`config.mk`:
```
export PLATFORM = asap7
export DESIGN_NAME = ring_rr_arbiter
export DESIGN_NICKNAME = d
export VERILOG_FILES = /design/src/rtl/ring_arb_pkg.sv /design/src/rtl/ring_rr_pick.sv /design/src/rtl/ring_rr_arbiter.sv
export SDC_FILE = /design/constraint.sdc
export NUM_CORES = 1
export LEC_CHECK = 0
export BUFFER_PORTS_ARGS = -buffer_cell BUFx4_ASAP7_75t_R
export CORE_ASPECT_RATIO = 0.9
export CORE_UTILIZATION = 50
export CORNER = TC
export DETAILED_ROUTE_END_ITERATION = 7
export PLACE_DENSITY = 0.86
export SLEW_MARGIN = 25
export SYNTH_ARGS = -nofsm -noshare
export SYNTH_HDL_FRONTEND = slang
export SYNTH_HIERARCHICAL = 1
export SYNTH_MINIMUM_KEEP_SIZE = 0
export SYNTH_SLANG_ARGS = --single-unit
```
`constraint.sdc`:
```
# times in ps, capacitances in fF
create_clock -name clk -period 263 [get_ports clk]
set_input_delay 26.3 -clock clk [delete_from_list [all_inputs] [get_ports clk]]
set_output_delay 26.3 -clock clk [all_outputs]
set_load 2 [all_outputs]
```
`src/rtl/ring_arb_pkg.sv`:
```
// Shared types and helpers for the ring round-robin arbiter.
// Index helper supports up to 32 requesters.
package ring_arb_pkg;

  localparam int ARB_N_DEF        = 4;
  localparam int ARB_MAX_HOLD_DEF = 16;

  typedef enum logic [0:0] {
    ARB_IDLE = 1'b0,
    ARB_BUSY = 1'b1
  } arb_state_t;

  // Binary index of the set bit in a one-hot vector; 0 for an all-zero vector.
  function automatic int onehot_to_idx(input logic [31:0] onehot);
    int idx;
    idx = 0;
    for (int i = 0; i < 32; i++) begin
      if (onehot[i]) idx = i;
    end
    return idx;
  endfunction

endpackage

```
`src/rtl/ring_rr_pick.sv`:
```
// Combinational round-robin pick: first set req bit at or above ptr, wrapping.
module ring_rr_pick
  import ring_arb_pkg::*;
#(
  parameter int N = ARB_N_DEF
) (
  input  logic [N-1:0] req,
  input  logic [N-1:0] ptr,
  output logic [N-1:0] winner,
  output logic         any
);

  logic [2*N-1:0] dreq;
  logic [2*N-1:0] dmask;
  logic [2*N-1:0] masked;
  logic [2*N-1:0] lowest;

  // Doubling the request vector turns the wrap-around search into a plain
  // lowest-set-bit search over everything at or above the pointer slot.
  assign dreq   = {req, req};
  assign dmask  = ~({ptr, ptr} - (2*N)'(1));
  assign masked = dreq & dmask;
  assign lowest = masked & (~masked + (2*N)'(1));

  assign winner = lowest[N-1:0] | lowest[2*N-1:N];
  assign any    = |req;

endmodule

```
`src/rtl/ring_rr_arbiter.sv`:
```
// Round-robin arbiter with a one-hot rotating priority pointer and hold limit.
// The owner-done input is named release_gnt because "release" is a reserved word.
module ring_rr_arbiter
  import ring_arb_pkg::*;
#(
  parameter int  N        = ARB_N_DEF,
  parameter int  MAX_HOLD = ARB_MAX_HOLD_DEF,
  localparam int ID_W     = (N > 1) ? $clog2(N) : 1
) (
  input  logic            clk,
  input  logic            rst,
  input  logic [N-1:0]    req,
  input  logic            release_gnt,
  output logic [N-1:0]    gnt,
  output logic            gnt_valid,
  output logic [ID_W-1:0] gnt_id,
  output logic [N-1:0]    ptr,
  output logic            timeout
);

  localparam int HW = (MAX_HOLD > 0) ? $clog2(MAX_HOLD + 1) : 1;

  arb_state_t  state;
  logic [N-1:0] winner;
  logic         any;
  logic         owner_req;
  logic         hold_expired;
  logic         busy_exit;
  logic         timeout_only;
  logic [N-1:0] ptr_rot;

  ring_rr_pick #(.N(N)) u_pick (
    .req    (req),
    .ptr    (ptr),
    .winner (winner),
    .any    (any)
  );

  assign owner_req    = |(req & gnt);
  assign busy_exit    = (state == ARB_BUSY) && (release_gnt || !owner_req || hold_expired);
  assign timeout_only = (state == ARB_BUSY) && hold_expired && !release_gnt && owner_req;
  assign ptr_rot      = (gnt << 1) | (gnt >> (N - 1));

  // The hold counter only exists when a limit is configured.
  generate
    if (MAX_HOLD == 0) begin : g_nohold
      assign hold_expired = 1'b0;
    end else begin : g_hold
      localparam logic [HW-1:0] HOLD_LAST = HW'(MAX_HOLD - 1);
      logic [HW-1:0] hold;

      always_ff @(posedge clk or posedge rst) begin
        if (rst) begin
          hold <= '0;
        end else if (state == ARB_BUSY && !busy_exit) begin
          hold <= hold + HW'(1);
        end else begin
          hold <= '0;
        end
      end

      assign hold_expired = (hold == HOLD_LAST);
    end
  endgenerate

  always_ff @(posedge clk or posedge rst) begin
    if (rst) begin
      state     <= ARB_IDLE;
      gnt       <= '0;
      gnt_valid <= 1'b0;
      gnt_id    <= '0;
      ptr       <= N'(1);
      timeout   <= 1'b0;
    end else begin
      timeout <= 1'b0;
      case (state)
        ARB_IDLE: begin
          if (any) begin
            state     <= ARB_BUSY;
            gnt       <= winner;
            gnt_valid <= 1'b1;
            gnt_id    <= ID_W'(onehot_to_idx(32'(winner)));
          end
        end
        ARB_BUSY: begin
          // Every exit passes through idle so consecutive grants never abut.
          if (busy_exit) begin
            state     <= ARB_IDLE;
            gnt       <= '0;
            gnt_valid <= 1'b0;
            gnt_id    <= '0;
            ptr       <= ptr_rot;
            timeout   <= timeout_only;
          end
        end
        default: state <= ARB_IDLE;
      endcase
    end
  end

endmodule

```
==> summary.md, run 1 <==
| Metric | Value |
|---|---|
| Largest net degree at the start of global routing | 13 |
| Final setup margin | -16.6 ps |
| Initial core utilization | 0.518 |
| Setup CP Type | reg2reg |
| Root buffer cell | BUFx2 |
| WL/cell | 1.55 um |
| Ranking of synthesized cells by area | DFFASRHQNx1, INVx1, OA21x2, AND3x1, OR3x1 |
| Multi-input gate area | 7.20 sq um |
| Total power | 0.000438 W |
| Top post-synthesis cells by count | INVx1, DFFASRHQNx1, AND3x1, OA21x2, OR3x1 |
| Die ar. | 56.9 sq um |
| Flop2flop setup slack | -17 ps |
| DR DRC count | 0 |
| Yosys top cell by area | DFFASRHQNx1 |
| Final non-filler cell total | 208 |
| Remaining antenna violation count | 0 |
| IO Count | 19 |
| Vias in the first global route | 1,166 |
| Most frequent cell after synthesis | INVx1 |
| Worst hold path class | in2async |
| Clk buf depth | 2 |
| Core area | 29.6 sq um |
| Pre-antenna DRT Iters | 2 |
| Max-cap viol count | 0 |
| Post-Synthesis Cell Area | 15.4 sq um |
| VDD IR max | 0.0109 V |
| Reg2reg path depth | 9 |
| Post-Place Cells | 203 |
| Worst setup SP type | register |
| M4 Track Usage GR | 0.0150 |
| Hold-fix buffers at CTS | 0 |
| M4 wire len | 35 um |
| Clk sinks | 18 |
| Highest-delay cell along the critical path | DFFASRHQNx1 |
| Synthesis-to-layout area growth | 34.1% |
| M3 Use GR | 0.158 |
| Filler cell count | 151 |
| Share of the synthesized area in the top cell type | 0.444 |
| Failing checks | negative setup slack |
| Synthesized flop and latch total | 18 |
| Grt ovf | 0 |
| Synth Area per Inst | 0.130 sq um |
| WP buf/inv | 2 |
| CTS tree | built |
| Synth unique cells | 23 |
| Final Max Slew Viols | 0 |
| Slew headroom | 0.741 |
| Largest delay share family, worst path | compound AO/OA/AOI/OAI gates |
| CTS Buf Count | 3 |
| M2 global-route usage | 0.167 |
| Placer Congestion | 0.504 |
| Register Area | 6.82 sq um |
| Routed WL | 323 um |
| Ratio of cells with drive above 1 in the final layout | 0.400 |
| Gate Count Post-Synth | 118 |
| Worst EP required | 293 ps |
| Highest clock rate | 3580 MHz |
| Synth warnings | 33 |
| Global Route Usage Sum | 0.0748 |
| Crit-path most repeated cell | AO21x1 |
| Post-DP HPWL | 259 um |
| Num rows | 19 |
| GR peak layer | M2 |
| Sequential area share after synthesis | 0.444 |
| Reg2reg start | ptr[0]$_DFFE_PP1P_ |
| Worst-path clk slew | 29 ps |
| Max stage delay on crit path | 62 ps |
| Antenna diodes | 0 |
| First-pass GRT wire length | 520 um |
| Min cycle time layout | 280 ps |
| IO Port Bufs | 18 |
| DRT iter0 DRCs | 53 |
| Clock latency on the worst-skew pair | 44 ps |
| Final Util | 0.695 |
| PD cells | 21,300 nW/um^2 |
| Period utilization | 1.06 |
| Arrival time at the worst endpoint | 310 ps |
| Chip height | 7.26 um |
| LEAKAGE | 15.2 nW |
| Finish-stage setup viols | 2 |
| Pin slew with the least headroom to its limit | 82.8 ps |
| Vias | 1,279 |
| M3 routed WL | 169 um |
| WL M2 | 108 um |
| H-tree depth | 1 |
| CP max FO | 5 |
| Top_reg_cell synth | DFFASRHQNx1 |
| Reg2reg end | gnt_id[0]$_DFFE_PP0P_ |
| Via density | 6.15 |
| Setup crit end kind | register |
| Final Hold Viols | 0 |
| Crit path cell chain | INVx2, OR3x1, AO21x1, OA211x2, OA21x2, INVx2, AO21x1, AO21x1, AO32x1 |
| RSZ-0062 raised after global routing | true |
| NumNets Final | 179 |
| Asr flop ratio synth | 1.00 |
| Final worst clock skew | 3.31 ps |
| Die width | 7.84 um |
| Outcome | finished, violations left |
==> kinds of logic (layout without fill, tap and decap cells) <==
family,Yosys count,after routing,share of synthesized area
other,1,18,0.00285
AND/OR/NAND/NOR,39,39,0.233
AO/OA/AOI/OAI,31,31,0.226
flip-flops,18,18,0.444
buffers and inverters,28,63,0.0836
XOR/XNOR,1,1,0.0104
==> through the flow <==
stage | setup slack (ps) | hold slack [ps] | cell area (sq um) | setup TNS (ps)
2_1_floorplan | -21.3 | 41.9 | 16.2 | -21.3
3_3_place_gp | -10.6 | 53.7 | 20.2 | -10.6
3_5_place_dp | -14.6 | 54.7 | 20.2 | -14.6
4_1_cts | -16.5 | 1.41 | 20.6 | -16.9
5_1_grt | -22.0 | 0.296 | 20.6 | -26.6
6_report | -16.6 | 1.18 | 20.6 | -17.3
==> worst reg2reg max path, delay by kind of cell (launching register included) <==
kind	cells	stage delay [ps]
AOI/OAI and AO/OA	6	148
buffers and inverters	2	23
DFF	1	62
and+or+nand+nor	1	33
==> power by group <==
| part | switching [W] | internal (W) |
|---|---|---|
| registers | 0.0000114 | 0.0000997 |
| clock network | 0.0000232 | 0.0000119 |
| logic | 0.000139 | 0.000153 |
| total | 0.000174 | 0.000265 |
==> flip-flops by register name (all words and copies together) (netlist names) <==
register	flops
g_hold.hold	5
timeout	1
gnt	4
gnt_valid	1
ptr	4
state	1
gnt_id	2
==> layout by cell type, fill, tap and decap left out, drive strengths merged, types with 2 or more instances in the layout <==
cell type	synthesis	final
AND2	5	5
AND3	9	9
AO21	7	7
AO22	2	2
AO221	2	2
AO32	4	4
BUF	2	37
DFFASRHQN	18	18
INV	26	26
NAND2	3	3
NOR2	6	6
OA21	9	9
OA211	5	5
OR2	3	3
OR3	8	8
OR4	3	3
TIEHI	1	18
==> metal layers <==
| metal | share of wire | vias to the layer above |
|---|---|---|
| M7 | 0 | - |
| M6 | 0 | 0 |
| M5 | 0.031 | 0 |
| M4 | 0.11 | 15 |
| M3 | 0.52 | 104 |
| M2 | 0.33 | 672 |
| M1 | - | 488 |
==> worst max path at each step <==
stage	startpoint	end	cells past startpoint
2_1_floorplan	ptr[0]$_DFFE_PP1P_	gnt_id[0]$_DFFE_PP0P_	9
3_3_place_gp	ptr[0]$_DFFE_PP1P_	gnt_id[0]$_DFFE_PP0P_	9
3_5_place_dp	ptr[2]$_DFFE_PP0P_	gnt_id[0]$_DFFE_PP0P_	9
4_1_cts	ptr[0]$_DFFE_PP1P_	gnt_id[0]$_DFFE_PP0P_	9
5_1_grt	ptr[2]$_DFFE_PP0P_	gnt_id[0]$_DFFE_PP0P_	9
6_report	ptr[0]$_DFFE_PP1P_	gnt_id[0]$_DFFE_PP0P_	9
==> final cells by class <==
| class | count | share of cell area |
|---|---|---|
| Clock buffer | 3 | 0.0106 |
| Tap cell | 38 | 0.0538 |
| Timing Repair Buffer | 34 | 0.157 |
| Sequential cell | 18 | 0.331 |
| Multi-Input combinational cell | 71 | 0.350 |
| Inverter | 26 | 0.0588 |
| Tie cell | 18 | 0.0382 |
==> repair_timing <==
item	CTS	global route
gates resized for setup	1	0
pin swaps	5	4
endpoints found under the setup margin	2	2
setup buffers	2	0
(Power assumes the default switching activity.)
==> inputs of run 2 (changes only) <==
--- a/config.mk
+++ b/config.mk
@@ -10,7 +10,7 @@
 export CORE_UTILIZATION = 50
 export CORNER = TC
 export DETAILED_ROUTE_END_ITERATION = 7
-export PLACE_DENSITY = 0.86
+export PLACE_DENSITY = 0.83
 export SLEW_MARGIN = 25
 export SYNTH_ARGS = -nofsm -noshare
 export SYNTH_HDL_FRONTEND = slang
==> constraint.sdc (replaced) <==
# times in ps, capacitances in fF
create_clock -name clk -period 310 [get_ports clk]
set_input_delay 31 -clock clk [delete_from_list [all_inputs] [get_ports clk]]
set_output_delay 31 -clock clk [all_outputs]
set_load 2 [all_outputs]
==> summary.md, run 2 (synthesized netlist as in run 1, its figures left out) <==
| Metric | Value |
|---|---|
| LEAKAGE | 13.5 nW (was 15.2 nW) |
| Chip height | 7.26 um (unchanged) |
| Max-cap viol count | 0 (unchanged) |
| CTS Buf Count | 3 (unchanged) |
| Setup CP Type | reg2reg (unchanged) |
| Clk sinks | 18 (unchanged) |
| Placer Congestion | 0.501 (was 0.504) |
| Hold-fix buffers at CTS | 0 (unchanged) |
| Pre-CTS WS | 9.43 ps (was -14.6 ps) |
| Clock latency on the worst-skew pair | 45 ps (was 44 ps) |
| Routed WL | 290 um (was 323 um) |
| Largest net degree at the start of global routing | 19 (was 13) |
| WL/cell | 1.48 um (was 1.55 um) |
| Worst hold margin | 11.9 ps (was 1.18 ps) |
| Initial core utilization | 0.518 (unchanged) |
| Min cycle time layout | 302 ps (was 280 ps) |
| Die width | 7.84 um (unchanged) |
| Antenna diodes | 0 (unchanged) |
| Largest register FFs | 5 (unchanged) |
| H-tree depth | 1 (unchanged) |
| Worst-path clk slew | 31 ps (was 29 ps) |
| DR DRC count | 0 (unchanged) |
| Highest clock rate | 3310 MHz (was 3580 MHz) |
| IO Count | 19 (unchanged) |
| Pre-antenna DRT Iters | 2 (unchanged) |
| Crit path cell chain | INVx2, OR3x1, AO21x1, OA211x2, OA21x2, INVx1, AO21x1, AO21x1, AO32x1 (was INVx2, OR3x1, AO21x1, OA211x2, OA21x2, INVx2, AO21x1, AO21x1, AO32x1) |
| Setup crit end kind | register (unchanged) |
| Core area | 29.6 sq um (unchanged) |
| RSZ-0062 raised after global routing | false (was true) |
| Vias in the first global route | 1,084 (was 1,166) |
| PD cells | 18,100 nW/um^2 (was 21,300 nW/um^2) |
| Global Route Usage Sum | 0.0677 (was 0.0748) |
| Most frequent cells in the layout | INVx1, DFFASRHQNx1, TIEHIx1, BUFx4 (was INVx1, DFFASRHQNx1, TIEHIx1, BUFx4, BUFx3) |
| Leading registers by flop count | g_hold.hold (5), gnt (4), ptr (4) (unchanged) |
| Commonest non-fill, non-tap cell in the layout | INVx1 (unchanged) |
| Clk buf depth | 2 (unchanged) |
| CP max FO | 8 (was 5) |
| Root buffer cell | BUFx2 (unchanged) |
| Post-DP HPWL | 229 um (was 259 um) |
| Highest-delay cell along the critical path | DFFASRHQNx1 (unchanged) |
| Ratio of cells with drive above 1 in the final layout | 0.342 (was 0.400) |
| Total power | 0.000355 W (was 0.000438 W) |
| Num rows | 19 (unchanged) |
| DRT iter0 DRCs | 44 (was 53) |
| Final Max Slew Viols | 0 (unchanged) |
| Max stage delay on crit path | 63 ps (was 62 ps) |
| Via density | 6.41 (was 6.15) |
| CTS tree | built (unchanged) |
| Remaining antenna violation count | 0 (unchanged) |
| First-pass GRT wire length | 483 um (was 520 um) |
| Outcome | finished, final reports clean (was finished, violations left) |
| Final worst clock skew | 4.08 ps (was 3.31 ps) |
| Period utilization | 0.974 (was 1.06) |
| Setup TNS | 0 ps (was -17.3 ps) |
| Largest delay share family, worst path | compound AO/OA/AOI/OAI gates (unchanged) |
| NumNets Final | 166 (was 179) |
| WP buf/inv | 2 (unchanged) |
| Final Hold Viols | 0 (unchanged) |
| Finish-stage setup viols | 0 (was 2) |
| Final Util | 0.661 (was 0.695) |
| VDD IR max | 0.00898 V (was 0.0109 V) |
| Worst setup SP type | register (unchanged) |
| Worst hold path class | in2async (unchanged) |
| Grt ovf | 0 (unchanged) |
| IO Port Bufs | 18 (unchanged) |
| Crit-path most repeated cell | AO21x1 (unchanged) |
| Worst EP required | 337 ps (was 293 ps) |
| Slew headroom | 0.695 (was 0.741) |
| Pin slew with the least headroom to its limit | 97.6 ps (was 82.8 ps) |
| Die ar. | 56.9 sq um (unchanged) |
| Arrival time at the worst endpoint | 329 ps (was 310 ps) |
| Vias | 1,257 (was 1,279) |
| Final setup margin | 8.12 ps (was -16.6 ps) |
| Synthesis-to-layout area growth | 27.6% (was 34.1%) |
| Biggest register | g_hold.hold (unchanged) |
==> run 2: cell types whose count changed in the layout (fill, tap and decap cells not counted), sizes merged <==
cell / change
BUF: -12
==> run 2: through the flow <==
stage | instance area (sq um) | instances
floorplan | 16.1 | 135
global placement | 19.2 | 192
detailed placement | 19.2 | 192
CTS | 19.6 | 196
global route | 19.6 | 196
finish | 19.6 | 196
==> run 2: cell type report <==
type | count | area, sq um
sequential | 18 | 6.82
tie | 18 | 0.787
timing repair buffer | 21 | 2.10
tap | 38 | 1.11
fill | 163 | 10.0
inverter | 26 | 1.18
multi-input combinational | 71 | 7.20
clock buffer | 4 | 0.394
==> run 2: worst paths after layout <==
path | start | endpoint | slack, ps | cells past startpoint
min in group clk | req[0] | gnt[0]$_DFFE_PP0P_ | 40 | 3
max in group asynchronous | rst | ptr[0]$_DFFE_PP1P_ | 258 | 3
worst min-delay path | rst | gnt[1]$_DFFE_PP0P_ | 12 | 3
worst min register to register | g_hold.hold[4]$_DFF_PP0_ | timeout$_DFF_PP0_ | 61 | 1
worst max register to register | ptr[1]$_DFFE_PP0P_ | gnt_id[0]$_DFFE_PP0P_ | 8 | 9
worst max-delay path | ptr[1]$_DFFE_PP0P_ | gnt_id[0]$_DFFE_PP0P_ | 8 | 9
==> run 2: repair_timing <==
action / 4_1_cts / 5_1_grt
resized for setup: 0 / 3
endpoints found under the hold margin: 0 / 0
setup endpoints to repair: 0 / 1
setup buffers: 0 / 0
==> run 2: metal layers <==
layer	global-route usage	wire length [um]	up-vias
M7	0	0	-
M6	0	0	0
M5	0.0228	10	0
M4	0.0232	35	18
M3	0.131	144	104
M2	0.157	100	672
M1	-	-	463
==> run 2: worst min-delay path, cell delays in order <==
cell   delay (ps)
BUFx4          22
INVx1           8
BUFx3          32
==> run 2: power by group <==
group          internal, W  switching, W  total [W]
Clock            0.0000208     0.0000208  0.0000416
Sequential       0.0000845     0.0000155   0.000100
Combinational     0.000110      0.000103   0.000213
Total             0.000215      0.000140   0.000355
